## src/rtl/gram_bist_pkg.sv

```systemverilog
// gram_bist_pkg: shared mode encodings, FSM states and LFSR step for the gram Wishbone BIST.
package gram_bist_pkg;
   localparam logic [1:0] MODE_ADDR     = 2'd0;
   localparam logic [1:0] MODE_LFSR     = 2'd1;
   localparam logic [1:0] MODE_FIXED    = 2'd2;
   localparam logic [1:0] MODE_INV_ADDR = 2'd3;
   localparam logic [31:0] LFSR_TAPS = 32'h8020_0003;
   typedef enum logic [2:0] {IDLE, WR_REQ, WR_GAP, RD_REQ, RD_GAP, FINISH} state_t;
   function automatic logic [31:0] lfsr_next(input logic [31:0] s);
      return s[0] ? (s >> 1) ^ LFSR_TAPS : s >> 1;
   endfunction
endpackage

```

## src/rtl/gram_bist_pattern.sv

```systemverilog
// gram_bist_pattern: per-word test pattern generator shared by the write and read passes.
module gram_bist_pattern
   import gram_bist_pkg::*;
#(
   parameter int ADDR_WIDTH = 30,
   parameter int DATA_WIDTH = 32
) (
   input  logic                  clk,
   input  logic                  rst,
   input  logic                  load,
   input  logic                  restart,
   input  logic                  advance,
   input  logic [1:0]            mode,
   input  logic [DATA_WIDTH-1:0] seed,
   input  logic [ADDR_WIDTH-1:0] adr,
   output logic [DATA_WIDTH-1:0] word
);
   logic [31:0]           lfsr, seed32, fix32;
   logic [DATA_WIDTH-1:0] fix, rep, adr_w;
   assign seed32 = 32'(seed);
   assign fix32  = 32'(fix);
   assign adr_w  = DATA_WIDTH'(adr);
   always_ff @(posedge clk) begin
      if (rst) begin
         lfsr <= '0;
         fix  <= '0;
      end else if (load) begin
         fix  <= seed;
         lfsr <= seed32 == '0 ? 32'd1 : seed32;
      end else if (restart)
         lfsr <= fix32 == '0 ? 32'd1 : fix32;
      else if (advance)
         lfsr <= lfsr_next(lfsr);
   end
   always_comb begin
      rep = '0;
      for (int i = 0; i < DATA_WIDTH; i++) rep[i] = lfsr[i % 32];
   end
   assign word = mode == MODE_LFSR ? rep :
                 mode == MODE_FIXED ? fix :
                 mode == MODE_INV_ADDR ? ~adr_w : adr_w;
endmodule

```

## src/rtl/gram_wishbone_bist.sv

```systemverilog
// gram_wishbone_bist: Wishbone-master memory self test; writes a pattern, reads it back, counts errors and cycles.
module gram_wishbone_bist
   import gram_bist_pkg::*;
#(
   parameter int ADDR_WIDTH = 30,
   parameter int DATA_WIDTH = 32,
   parameter int LEN_WIDTH  = 16,
   parameter int CNT_WIDTH  = 32,
   parameter int TIMEOUT    = 1024
) (
   input  logic                    clk,
   input  logic                    rst,
   input  logic                    start,
   input  logic [ADDR_WIDTH-1:0]   base_adr,
   input  logic [LEN_WIDTH-1:0]    length,
   input  logic [1:0]              mode,
   input  logic [DATA_WIDTH-1:0]   seed,
   input  logic                    do_write,
   input  logic                    do_read,
   output logic                    busy,
   output logic                    done,
   output logic                    timeout,
   output logic [CNT_WIDTH-1:0]    error_count,
   output logic [ADDR_WIDTH-1:0]   first_err_adr,
   output logic [DATA_WIDTH-1:0]   first_err_dat,
   output logic [CNT_WIDTH-1:0]    cycle_count,
   output logic [ADDR_WIDTH-1:0]   wb_adr,
   output logic [DATA_WIDTH-1:0]   wb_dat_w,
   input  logic [DATA_WIDTH-1:0]   wb_dat_r,
   output logic [DATA_WIDTH/8-1:0] wb_sel,
   output logic                    wb_cyc,
   output logic                    wb_stb,
   output logic                    wb_we,
   input  logic                    wb_ack
);
   localparam int TW = TIMEOUT > 1 ? $clog2(TIMEOUT + 1) : 1;
   state_t                state;
   logic [ADDR_WIDTH-1:0] adr, base_q;
   logic [LEN_WIDTH-1:0]  len_q, cnt;
   logic [TW-1:0]         tcnt;
   logic [1:0]            mode_q;
   logic                  rd_q, last, is_gap;
   logic [DATA_WIDTH-1:0] word;
   assign last     = cnt == len_q - LEN_WIDTH'(1);
   assign is_gap   = state == WR_GAP || state == RD_GAP;
   assign wb_adr   = adr;
   assign wb_dat_w = word;
   assign wb_sel   = '1;
   gram_bist_pattern #(.ADDR_WIDTH(ADDR_WIDTH), .DATA_WIDTH(DATA_WIDTH)) u_pattern (
      .clk     (clk),
      .rst     (rst),
      .load    (state == IDLE && start),
      .restart (state == WR_GAP && last && rd_q),
      .advance (is_gap && !last),
      .mode    (mode_q),
      .seed    (seed),
      .adr     (adr),
      .word    (word)
   );
   always_ff @(posedge clk) begin
      if (rst) begin
         state         <= IDLE;
         busy          <= 1'b0;
         done          <= 1'b0;
         timeout       <= 1'b0;
         error_count   <= '0;
         first_err_adr <= '0;
         first_err_dat <= '0;
         cycle_count   <= '0;
         wb_cyc        <= 1'b0;
         wb_stb        <= 1'b0;
         wb_we         <= 1'b0;
         adr           <= '0;
         base_q        <= '0;
         len_q         <= '0;
         cnt           <= '0;
         tcnt          <= '0;
         mode_q        <= MODE_ADDR;
         rd_q          <= 1'b0;
      end else begin
         if (busy) cycle_count <= cycle_count + CNT_WIDTH'(~&cycle_count);
         case (state)
            IDLE: if (start) begin
               base_q        <= base_adr;
               len_q         <= length;
               mode_q        <= mode;
               rd_q          <= do_read;
               adr           <= base_adr;
               cnt           <= '0;
               tcnt          <= '0;
               error_count   <= '0;
               first_err_adr <= '0;
               first_err_dat <= '0;
               cycle_count   <= '0;
               done          <= 1'b0;
               timeout       <= 1'b0;
               busy          <= 1'b1;
               if (length == '0 || !(do_write || do_read))
                  state <= FINISH;
               else begin
                  state  <= do_write ? WR_REQ : RD_REQ;
                  wb_cyc <= 1'b1;
                  wb_stb <= 1'b1;
                  wb_we  <= do_write;
               end
            end
            WR_REQ, RD_REQ: if (wb_ack) begin
               wb_cyc <= 1'b0;
               wb_stb <= 1'b0;
               state  <= state == WR_REQ ? WR_GAP : RD_GAP;
               if (state == RD_REQ && wb_dat_r != word) begin
                  // error_count never wraps back to zero, so zero marks "no mismatch yet"
                  if (error_count == '0) begin
                     first_err_adr <= adr;
                     first_err_dat <= wb_dat_r;
                  end
                  error_count <= error_count + CNT_WIDTH'(~&error_count);
               end
            end else if (TIMEOUT != 0 && tcnt == TW'(TIMEOUT)) begin
               wb_cyc  <= 1'b0;
               wb_stb  <= 1'b0;
               timeout <= 1'b1;
               state   <= FINISH;
            end else
               tcnt <= tcnt + TW'(1);
            WR_GAP, RD_GAP: begin
               tcnt <= '0;
               if (!last) begin
                  cnt    <= cnt + LEN_WIDTH'(1);
                  adr    <= adr + ADDR_WIDTH'(1);
                  wb_cyc <= 1'b1;
                  wb_stb <= 1'b1;
                  state  <= state == WR_GAP ? WR_REQ : RD_REQ;
               end else if (state == WR_GAP && rd_q) begin
                  cnt    <= '0;
                  adr    <= base_q;
                  wb_cyc <= 1'b1;
                  wb_stb <= 1'b1;
                  wb_we  <= 1'b0;
                  state  <= RD_REQ;
               end else
                  state <= FINISH;
            end
            FINISH: begin
               done  <= 1'b1;
               busy  <= 1'b0;
               wb_we <= 1'b0;
               state <= IDLE;
            end
            default: state <= IDLE;
         endcase
      end
   end
endmodule

```

## config.mk

```make
export PLATFORM = ihp-sg13g2
export DESIGN_NAME = gram_wishbone_bist
export DESIGN_NICKNAME = d
export VERILOG_FILES = /design/src/rtl/gram_bist_pkg.sv /design/src/rtl/gram_bist_pattern.sv /design/src/rtl/gram_wishbone_bist.sv
export SDC_FILE = /design/constraint.sdc
export NUM_CORES = 1
export LEC_CHECK = 0
export ABC_AREA = 0
export BUFFER_PORTS_ARGS = -buffer_cell sg13g2_buf_2
export CAP_MARGIN = 20
export CORE_MARGIN = 22
export CORE_UTILIZATION = 55
export DETAILED_ROUTE_END_ITERATION = 10
export PLACE_DENSITY_LB_ADDON = 0.08
export SLEW_MARGIN = 10
export SYNTH_ARGS = -nofsm -noshare
export SYNTH_HDL_FRONTEND = slang
export SYNTH_SLANG_ARGS = --single-unit
```

## constraint.sdc

```tcl
create_clock -name clk -period 5.9 [get_ports clk]
set_input_delay 1.77 -clock clk [delete_from_list [all_inputs] [get_ports clk]]
set_output_delay 1.77 -clock clk [all_outputs]
set_load 0.1 [all_outputs]
```

### Word level (Yosys, flattened, before mapping)

Cells that the tools add are included.

* register bits after elaboration: 304
* latch bits: 0
* memory bits (writable): 0
* ROM bits: 0
* input port bits: 118
* output and inout port bits: 198
* logic and storage cells: 154
* memories kept: 0

* add/subtract/negate cells: 6
* $mul: 0
* div/mod/pow operators: 0
* $lt $le $gt $ge: 0
* equality and inequality tests: 23
* shifts and indexed selects: 0
* multiplexer cells: 66
* bitwise gates (word level): 2
* reductions and logical operators: 38

Operators by type and width (number)
* 32-bit two-way mux: 18
* 30-bit two-way mux: 7
* 32-bit one-hot mux with 2 select lines: 2
* 30-bit one-hot mux with 2 select lines: 2
* 32-bit logical NOT: 3
* 32-bit by 1-bit adder with 32-bit output: 2
* 32-bit AND reduction: 2
* 16-bit two-way mux: 3
* 11-bit two-way mux: 3
* 11-bit one-hot mux with 3 select lines: 1
* 32-bit != test: 1
* 30-bit inverter with 32-bit output: 1
* 16-bit one-hot mux with 2 select lines: 1
* 30-bit by 1-bit adder with 30-bit output, second input constant: 1
* 3-bit two-way mux: 7
* 2-bit != test, second input constant: 10
* 16-bit by 1-bit adder with 16-bit output, second input constant: 1
* 16-bit == test: 1
* 16-bit logical NOT: 1
* 16-bit by 1-bit subtractor with 16-bit output, second input constant: 1
* 5-bit AND reduction: 3
* 1-bit two-way mux: 14
* 4-bit AND reduction: 3
* 11-bit by 1-bit adder with 11-bit output, second input constant: 1
* other kinds (21): 46

### Longest topological paths before layout

Gate-level depths: netlist (run 1).

* depth after elaboration: 9
* gate-level depth with buffers: 15
* depth with buffers taken out: 9

### By module

From an unflattened synthesis (run 1), not the netlist that was laid out.

* cells, all modules: 2106
* area total of the unflattened synthesis: 32792.4 sq um

Modules (own cells, without submodules)
* gram_wishbone_bist: times used 1, cells each 1516, area an instance 24226.6 sq um
* gram_bist_pattern: times used 1, cells each 590, area an instance 8565.8 sq um

### Least setup slack after synthesis (run 1)

No wires, ideal clock.

* path kind: flip-flop to output port
* start: register adr[26] (netlist: wb_adr[26])
* end: output wb_dat_w[26]
* data arrival time: 1.783 ns
* required time: 4.130 ns
* setup slack: 2.347 ns
* cell stages (with the launch flop): 4
* path buffers: 1
* cell sequence: dfrbpq_1 -> buf_1 -> o21ai_1 -> a221oi_1

* longest elaborated chain between the ends: 4

RTL lines
* start, declared: line gram_wishbone_bist.sv:38 `logic [ADDR_WIDTH-1:0] adr, base_q;`
* start signal, assigned: line gram_wishbone_bist.sv:88 `adr <= base_adr;`
* start signal, assigned: line gram_wishbone_bist.sv:130 `adr <= adr + ADDR_WIDTH'(1);`
* start signal, assigned: line gram_wishbone_bist.sv:136 `adr <= base_q;`
* 30-bit inverter with 32-bit output: line gram_bist_pattern.sv:41 `mode == MODE_INV_ADDR ? ~adr_w : adr_w;`
* 32-bit two-way mux *: line gram_bist_pattern.sv:41
* 32-bit two-way mux *: line gram_bist_pattern.sv:40 `mode == MODE_FIXED ? fix :`
* 32-bit two-way mux *: line gram_bist_pattern.sv:39 `assign word = mode == MODE_LFSR ? rep :`
* end, declared: line gram_wishbone_bist.sv:28 `output logic [DATA_WIDTH-1:0] wb_dat_w,`

Every way passes the cells marked *; elsewhere a longest branch is shown, timed or not.

### Final worst setup path (run 1)

* start: input wb_dat_r[30]
* end: register first_err_adr[21]

* longest elaborated chain between the ends: 4

RTL lines
* start, declared: line gram_wishbone_bist.sv:29 `input logic [DATA_WIDTH-1:0] wb_dat_r,`
* 32-bit != test: line gram_wishbone_bist.sv:111 `if (state == RD_REQ && wb_dat_r != word) begin`
* 1-bit logical AND: line gram_wishbone_bist.sv:111
* 2-bit != test (no source line)
* 5-bit AND reduction (no source line)
* end signal, assigned: line gram_wishbone_bist.sv:114 `first_err_adr <= adr;`
* end, declared: line gram_wishbone_bist.sv:24 `output logic [ADDR_WIDTH-1:0] first_err_adr,`

No other way between the ends.
A chain may end at the register's enable or synchronous reset.

==> results_dict.tcl, run 1 <==
set metrics [dict create \
    fin_setup_tns_ps 0 \
    synth_area_leader_cell "dfrbpq_1" \
    seq_area_um2 14900 \
    critPathMaxFanout 8 \
    die_area_um2 88100 \
    via_count 17597 \
    syn2layout_area_growth_pct 15.2 \
    setup.worst_path.class "in -> reg" \
    yosys_warnings 1 \
    first_iter_violations 1206 \
    ant_nets 0 \
    synth_cell_types 40 \
    period_share_pct 69.7 \
    p_leak_nw 1600 \
    cts_tree "done" \
    start_util_pct 55.8 \
    die_x_um 297 \
    cts-htree-levels 3 \
    ys_seq_area_share_pct 42.4 \
    hpwl_um 69900 \
    seqPwrFrac_pct 46.3 \
    endpoint_kind "flop" \
    hp-class "reg -> reg" \
    drive_above_1_share_pct 13.1 \
    syn_area_um2 35200 \
    grt_usage_pct 12.4 \
    fp.dieH_um 297 \
    grt_pass1_vias 17150 \
    grt_setup_unrepaired "no" \
    yosysMostFrequentCell "nand2_1" \
    p_clk_share_pct 23.8 \
    finalNetCount 3028 \
    grt_antenna_before_repair 0 \
    ir_drop_v 0.00556 \
    grt_pass1_wl_um 127000 \
    grt-ovfl-total 0 \
    clock_path_buffers 3 \
    gp_congestion 0.574 \
    maxCapViolCount 0 \
    firstDrtPassIters 5 \
    fill_cells 3308 \
    synth_seq_cells 304 \
    finalSetupViolCount 0 \
    cts_hold_buf 0 \
    ios 316 \
    multi_input_area_um2 16600 \
    grt_max_degree 9 \
    drv_fanout 0 \
    totalWireLength_um 85300 \
    rows 66 \
    p_int_mw 4.82 \
    fin_skew_ps 6.71 \
    worst_pin_slew_ps 590 \
    clkLatencyLatePin_ps 310 \
    cts_setup_buffers 0 \
    cp-start-kind "input pin" \
    ys.flop_type "dfrbpq_1" \
    cts_resized 0 \
    outcome "complete, no violations" \
    wl_per_cell_um 29.3 \
    place_area_um2 38500 \
    required_ps 6090 \
    syn_avg_cell_area_um2 15.1 \
    clk_pin_slew_ps 30 \
    cts_made_buffers 47 \
    worstPathArrival_ps 4310 \
    syn_inst 2322 \
    power_density_nw_per_um2 177 \
    antenna_cells 0 \
    io_buffers 311 \
    final_area_um2 40500 \
    clock-root-buffer "buf_8" \
    yosys-top-cells-count "323 x nand2_1, 304 x dfrbpq_1, 257 x a21oi_1" \
    final_hold_viol_count 0 \
    vias_per_cell 6.05 \
    drv_slew 0 \
    synth_top_cell_area_share_pct 42.4 \
    p_sw_mw 2.36 \
    p_sw_share_pct 32.8 \
    cts.sinks 304 \
    relSlewSlack_pct 76.5 \
    combPwrFrac_pct 29.9 \
    drc 0 \
    fmax_ghz 0.243 \
    synth_area_leaders "dfrbpq_1 42%, nand2_1 6.7%, a21oi_1 6.6%" \
    core_area_um2 63000 \
    fin_crit_ps 4110 \
    taps 0 \
]
[worst max-delay path: stages]
cell and delay [ps]:
buf_2 70, inv_1 60, o21ai_1 70, a221oi_1 160, nand4_1 210, nor4_1 210
nand4_1 160, o21ai_1 410, nor4_2 250, buf_1 210, buf_1 180, buf_1 160
buf_1 200, mux2_1 180
[layer usage]
layer,vias up,track usage [%],wire (um)
Metal3,562,18.9,36800
Metal5,-,0,15
Metal2,8105,31.2,44400
Metal1,8926,-,-
Metal4,4,0.641,4110
[cell usage in the layout, fill, tap and decap left out, types with 61 or more instances in the layout]
| cell type | count |
|---|---|
| a21oi_1 | 257 |
| and2_1 | 92 |
| buf_1 | 196 |
| buf_2 | 311 |
| dfrbpq_1 | 304 |
| inv_1 | 92 |
| mux2_1 | 119 |
| nand2_1 | 323 |
| nor2_1 | 169 |
| o21ai_1 | 148 |
| tiehi | 308 |
| xnor2_1 | 61 |
[power by group through the flow]
stage / logic, mW / registers [mW] / clock network, mW
6_report: 2.15 / 3.33 / 1.71
5_1_grt: 2.31 / 3.35 / 1.79
4_1_cts: 2.13 / 3.33 / 1.72
3_5_place_dp: 2.13 / 3.35 / 0
3_3_place_gp: 2.10 / 3.34 / 0
2_1_floorplan: 1.48 / 3.52 / 0
[layout make-up]
class / instances / area share, %
Tie cell: 308 / 5.52
Multi-Input combinational cell: 1648 / 40.9
Clock buffer: 49 / 5.00
Timing Repair Buffer: 507 / 10.5
Inverter: 94 / 1.28
Sequential cell: 304 / 36.8
[flip-flops by register name, indices dropped and copies added (netlist names), 11 cells and up]
signal,count
tcnt,11
base_q,30
error_count,32
wb_adr,30
u_pattern.fix,32
cycle_count,32
cnt,16
len_q,16
first_err_dat,32
first_err_adr,30
u_pattern.lfsr,32
[worst paths after layout]
path                                    end  slack, ps                       start  cells after the start
max          first_err_adr[21]$_SDFFE_PP0P_       1790                wb_dat_r[30]                     14
min              cycle_count[31]$_SDFF_PP0_        290  cycle_count[31]$_SDFF_PP0_                      2
max reg2reg  first_err_adr[21]$_SDFFE_PP0P_       2170      mode_q[0]$_SDFFE_PP0P_                     15
min reg2reg      cycle_count[31]$_SDFF_PP0_        290  cycle_count[31]$_SDFF_PP0_                      2
[cell families (layout without fill, tap and decap cells)]
| logic type | after synthesis | count (layout) | synth area share, % |
|---|---|---|---|
| flip-flops | 304 | 304 | 42.4 |
| XOR/XNOR | 96 | 96 | 3.96 |
| AND/OR/NAND/NOR | 946 | 946 | 23.5 |
| buffers and inverters | 369 | 650 | 10.5 |
| AO/OA/AOI/OAI | 487 | 487 | 13.6 |
| other | 1 | 308 | 0.0206 |
| multiplexers | 119 | 119 | 6.14 |
[per-stage QoR]
step	hold slack, ps	setup slack (ps)	total power, mW	utilization, %	std cells
CTS	296	1780	7.18	64.3	2910
floorplan	277	2350	5.00	-	2629
detailed placement	288	1450	5.47	61.1	2861
global route	312	1560	7.46	64.3	2910
finish	292	1790	7.19	64.3	2910
global placement	281	1560	5.44	61.1	2861
Note: power is estimated with default switching activity, not from simulation.
==> run 2, diff against run 1 <==
==> constraint.sdc (replaced) <==
create_clock -name clk -period 4.3 [get_ports clk]
set_input_delay 1.29 -clock clk [delete_from_list [all_inputs] [get_ports clk]]
set_output_delay 1.29 -clock clk [all_outputs]
set_load 0.1 [all_outputs]
==> run 2 against run 1 <==
  * Final cell count rose by 0.17%
  * Via count up 0.78%
  * Flip-flop and latch count unchanged
  * Power rose by 37%
  * Register-to-register slack got worse by 1100 ps
  * Largest cell class unchanged
  * Hold slack gained 4.8 ps
  * Combinational power increased by 38%
  * Clock-buffer cell count is the same
  * Wire length decreased by 0.11%
  * Worst setup slack got worse by 780 ps
  * Sequential share of layout area hardly changed
==> results_dict.tcl, run 2 (synthesis results as in run 1) <==
set metrics [dict create \
    grt_setup_unrepaired "no" \
    grt_antenna_before_repair 0 \
    ant_nets 0 \
    r2r_start "mode_q[0]$_SDFFE_PP0P_" \
    cts_hold_buf 0 \
    rows 66 \
    clkLatencyLatePin_ps 320 \
    fin_skew_ps 13.6 \
    layout_commonest_cell "nand2_1" \
    crit_slowest_cell "dfrbpq_1" \
    critical_path.max_stage_delay_ps 330 \
    hold_start "base_q[26]$_SDFFE_PP0P_" \
    wl_metal3_um 37200 \
    grt_usage_pct 12.3 \
    antenna_cells 0 \
    fmax_ghz 0.304 \
    whs_ps 297 \
    cp-startpoint "mode_q[0]$_SDFFE_PP0P_" \
    drive_above_1_share_pct 13.2 \
    crit_top_cell "buf_1" \
    seq_area_um2 14900 \
    ir_drop_v 0.00689 \
    p_leak_nw 1600 \
    final_hold_viol_count 0 \
    r2r_cells 14 \
    clk_pin_slew_ps 30 \
    syn2layout_area_growth_pct 15.3 \
    rrSetupSlack_ps 1070 \
    pre_cts_ws_ps 824 \
    whs_path_depth 2 \
    grt_pass1_wl_um 127000 \
    gp_congestion 0.578 \
    die_area_um2 88100 \
    maxCapViolCount 0 \
    hp-class "reg -> reg" \
    finalNetCount 3033 \
    drv_fanout 0 \
    fin_crit_ps 3290 \
    hpwl_um 69300 \
    place_area_um2 38500 \
    cts_tree "done" \
    final_area_um2 40500 \
    via_count 17735 \
    cts.sinks 304 \
    multi_input_area_um2 16600 \
    final.setup.worst_slack_ps 1010 \
    fp.dieH_um 297 \
    total_power_mw 9.88 \
    ios 316 \
    cts_resized 0 \
    power_density_nw_per_um2 244 \
    io_buffers 311 \
    clock_path_buffers 3 \
    outcome "complete, no violations" \
    grt_max_degree 9 \
    r2r_end "first_err_dat[15]$_SDFFE_PP0P_" \
    totalWireLength_um 85200 \
    setup.worst_path.class "reg -> out" \
    cts_setup_buffers 0 \
    cp-start-kind "flop" \
    core_area_um2 63000 \
    layout_common_cells "323 x nand2_1, 314 x buf_2, 308 x tiehi, 304 x dfrbpq_1, 257 x a21oi_1" \
    firstDrtPassIters 5 \
    worst_pin_slew_ps 703 \
    die_x_um 297 \
    vias_per_cell 6.08 \
    grt-ovfl-total 0 \
    grt_pass1_vias 17323 \
    clock-root-buffer "buf_8" \
    relSlewSlack_pct 72.0 \
    metal4_wirelength_um 4000 \
    taps 0 \
    drc 0 \
    endpoint_kind "output pin" \
    crit_end "wb_dat_w[20]" \
    drv_slew 0 \
    cts-htree-levels 3 \
    wl_per_cell_um 29.2 \
    period_share_pct 76.6 \
    path_cells "buf_1 -> buf_1 -> buf_1 -> or2_1 -> a21oi_1 -> a221oi_1 -> buf_2" \
    fill_cells 3316 \
    worstPathArrival_ps 2000 \
    fin_setup_tns_ps 0 \
    required_ps 3010 \
    cts_made_buffers 47 \
    metal2Wirelength_um 44000 \
    start_util_pct 55.8 \
    finalSetupViolCount 0 \
    first_iter_violations 1113 \
    critPathMaxFanout 8 \
]
==> run 2: changes by cell type in the layout (fill, tap and decap cells not counted), sizes merged <==
cell and change:
buf +5
==> run 2: cell type report <==
type                       count  share of cell area [%]
multi-input combinational   1648                    40.9
sequential                   304                    36.7
timing repair buffer         512                    10.6
tie                          308                    5.51
clock buffer                  49                    5.00
inverter                      94                    1.28
==> run 2: how the worst min path moves through the flow <==
| stage | end | slack (ps) |
|---|---|---|
| 2_1_floorplan | base_q[8]$_SDFFE_PP0P_ | 280 |
| 6_report | base_q[26]$_SDFFE_PP0P_ | 300 |
| 5_1_grt | base_q[11]$_SDFFE_PP0P_ | 310 |
| 4_1_cts | base_q[28]$_SDFFE_PP0P_ | 300 |
| 3_3_place_gp | cycle_count[31]$_SDFF_PP0_ | 280 |
| 3_5_place_dp | timeout$_SDFFE_PP0P_ | 290 |
==> run 2: critical path: cells and delay by family (launching register included) <==
kind	cells	cell delay, ps
flip-flops	1	330
AO/OA/AOI/OAI	2	360
buffers and inverters	4	890
AND/OR/NAND/NOR	1	100
==> run 2: power breakdown <==
part	switching [mW]	internal [mW]
registers	0.280	4.28
clock network	0.852	1.50
logic	2.11	0.843
==> run 2: per-layer routing <==
layer / track usage, % / part of all wire, % / up-vias
Metal5: 0 / 0.040 / -
Metal4: 0.296 / 4.7 / 4
Metal3: 19.2 / 44 / 600
Metal2: 31.1 / 52 / 8194
Metal1: - / - / 8937
==> run 2: metrics by stage <==
step / std cells / utilization [%]
after floorplan: 2629 / -
after global placement: 2866 / 61.1
after detailed placement: 2866 / 61.1
after CTS: 2915 / 64.4
after global routing: 2915 / 64.4
final: 2915 / 64.4
==> run 3, diff against run 2 <==
--- a/config.mk
+++ b/config.mk
@@ -9,7 +9,7 @@
 export BUFFER_PORTS_ARGS = -buffer_cell sg13g2_buf_2
 export CAP_MARGIN = 20
 export CORE_MARGIN = 22
-export CORE_UTILIZATION = 55
+export CORE_UTILIZATION = 53
 export DETAILED_ROUTE_END_ITERATION = 10
 export PLACE_DENSITY_LB_ADDON = 0.08
 export SLEW_MARGIN = 10
==> constraint.sdc (replaced) <==
create_clock -name clk -period 2.7 [get_ports clk]
set_input_delay 0.81 -clock clk [delete_from_list [all_inputs] [get_ports clk]]
set_output_delay 0.81 -clock clk [all_outputs]
set_load 0.1 [all_outputs]
==> run 3 against run 2 <==
  * Critical path type is now reg -> reg
  * Critical endpoint is now error_count[8]$_SDFFE_PP0P_
  * Clock skew decreased by 2.7 ps
  * Combinational power grew 63%
  * Critical path depth rose by 7
  * Die area rose by 3.2%
  * Power rose by 61%
  * Highest routed layer unchanged
==> results_dict.tcl, run 3 (synthesis results as in run 1) <==
set metrics [dict create \
    p_clk_share_pct 23.5 \
    seq_area_um2 14900 \
    drv_fanout 0 \
    critical_path.max_stage_delay_ps 330 \
    drv_slew 0 \
    critPathMaxFanout 8 \
    power_density_nw_per_um2 386 \
    fin_crit_ps 2520 \
    path_delay_family "buffers and inverters" \
    p_leak_nw 1700 \
    combPwrFrac_pct 30.4 \
    rows 67 \
    drc 0 \
    crit_slowest_cell "nor4_1" \
    vias_per_cell 5.93 \
    r2r_cells 14 \
    final.setup.worst_slack_ps 176 \
    fill_cells 3495 \
    whs_path_depth 2 \
    clk_pin_slew_ps 30 \
    grt_pass1_wl_um 125000 \
    drive_above_1_share_pct 14.7 \
    pre_cts_ws_ps 132 \
    via_count 17486 \
    cp-start-kind "flop" \
    worst_pin_slew_ps 451 \
    multi_input_area_um2 16600 \
    die_x_um 302 \
    start_util_pct 54.0 \
    dp_cells 2902 \
    period_share_pct 93.5 \
    grt_antenna_before_repair 0 \
    maxCapViolCount 0 \
    required_ps 2890 \
    cts-htree-levels 3 \
    io_buffers 311 \
    cts.sinks 304 \
    final_area_um2 41100 \
    ir_drop_v 0.0115 \
    wl_per_cell_um 28.8 \
    whs_ps 295 \
    place_area_um2 39100 \
    finalSetupViolCount 0 \
    grt_max_degree 9 \
    die_area_um2 90900 \
    cts_hold_buf 0 \
    antenna_cells 0 \
    setup.worst_path.class "reg -> reg" \
    totalWireLength_um 85100 \
    rrSetupSlack_ps 180 \
    relSlewSlack_pct 82.0 \
    grt_pass1_vias 17480 \
    p_sw_mw 5.20 \
    path_cells "buf_2 -> buf_1 -> mux2_1 -> nor2_1 -> a21oi_1 -> xor2_1 -> nor4_1 -> nand4_1 -> o21ai_1 -> buf_2 -> buf_1 -> buf_1 -> or3_1 -> a21oi_1" \
    final_hold_viol_count 0 \
    hpwl_um 70400 \
    clock-root-buffer "buf_8" \
    ios 316 \
    cts_setup_buffers 0 \
    grt_setup_unrepaired "no" \
    cts_tree "done" \
    first_iter_violations 1081 \
    syn2layout_area_growth_pct 17.0 \
    fmax_ghz 0.396 \
    p_int_mw 10.7 \
    grt-ovfl-total 0 \
    crit_top_cell "buf_1" \
    layout_commonest_cell "buf_2" \
    fp.dieH_um 302 \
    seqPwrFrac_pct 46.1 \
    clkLatencyLatePin_ps 320 \
    instances_no_fill 2951 \
    taps 0 \
    hp-class "reg -> reg" \
    p_sw_share_pct 32.8 \
    grt_usage_pct 11.9 \
    gp_congestion 0.567 \
    ant_nets 0 \
    cts_resized 0 \
    outcome "complete, no violations" \
    clock_path_buffers 3 \
    firstDrtPassIters 5 \
    cp.depth 14 \
    layout_common_cells "327 x buf_2, 323 x nand2_1, 308 x tiehi, 294 x dfrbpq_1, 257 x a21oi_1" \
    worstPathArrival_ps 2710 \
    cts_made_buffers 47 \
    fin_skew_ps 10.9 \
    endpoint_kind "flop" \
    core_area_um2 65200 \
    finalNetCount 3069 \
    worst-path-buf-inv 5 \
]
run 3: cell count changes in the layout (fill, tap and decap cells not counted), sizes merged:
cell	previous run	this run
buf	561	597
run 3: final cells by class:
type	count	area share [%]
Inverter	94	1.27
Multi-Input combinational cell	1648	40.5
Tie cell	308	5.43
Timing Repair Buffer	548	11.7
Clock buffer	49	4.93
Sequential cell	304	36.3
run 3: power by group through the flow:
| stage | combinational (mW) | clock, mW | sequential, mW |
|---|---|---|---|
| floorplan | 3.29 | 0 | 7.72 |
| global placement | 4.72 | 0 | 7.35 |
| detailed placement | 4.77 | 0 | 7.36 |
| CTS | 4.79 | 3.75 | 7.31 |
| global route | 5.18 | 3.91 | 7.37 |
| finish | 4.82 | 3.74 | 7.31 |
run 3: path summary, 6_finish.rpt:
kind / start / end
hold reg to reg: base_q[26]$_SDFFE_PP0P_ / base_q[26]$_SDFFE_PP0P_
setup reg to reg: mode_q[0]$_SDFFE_PP0P_ / error_count[8]$_SDFFE_PP0P_
hold / removal: base_q[26]$_SDFFE_PP0P_ / base_q[26]$_SDFFE_PP0P_
setup / recovery: mode_q[0]$_SDFFE_PP0P_ / error_count[8]$_SDFFE_PP0P_
run 3: worst register-to-register path, stage delays in order, from the launching register on:
cell and delay, ps:
dfrbpq_1 300, buf_2 190, buf_1 170, mux2_1 190, nor2_1 60, a21oi_1 60
xor2_1 120, nor4_1 330, nand4_1 160, o21ai_1 130, buf_2 160, buf_1 170
buf_1 180, or3_1 120, a21oi_1 60
run 3: per-stage QoR:
stage	total power [mW]	setup TNS (ps)	util, %
2_1_floorplan	11.0	-12210	-
3_3_place_gp	12.1	0	60.0
3_5_place_dp	12.1	0	60.0
4_1_cts	15.9	0	63.1
5_1_grt	16.5	0	63.1
6_report	15.9	0	63.1
run 3: routing by layer:
layer | up-vias | global-route usage, % | routed length, um
Metal3 | 505 | 20.5 | 40900
Metal4 | 8 | 0.0904 | 3080
Metal1 | 9004 | - | -
Metal5 | - | 0 | 94
Metal2 | 7969 | 27.7 | 41100
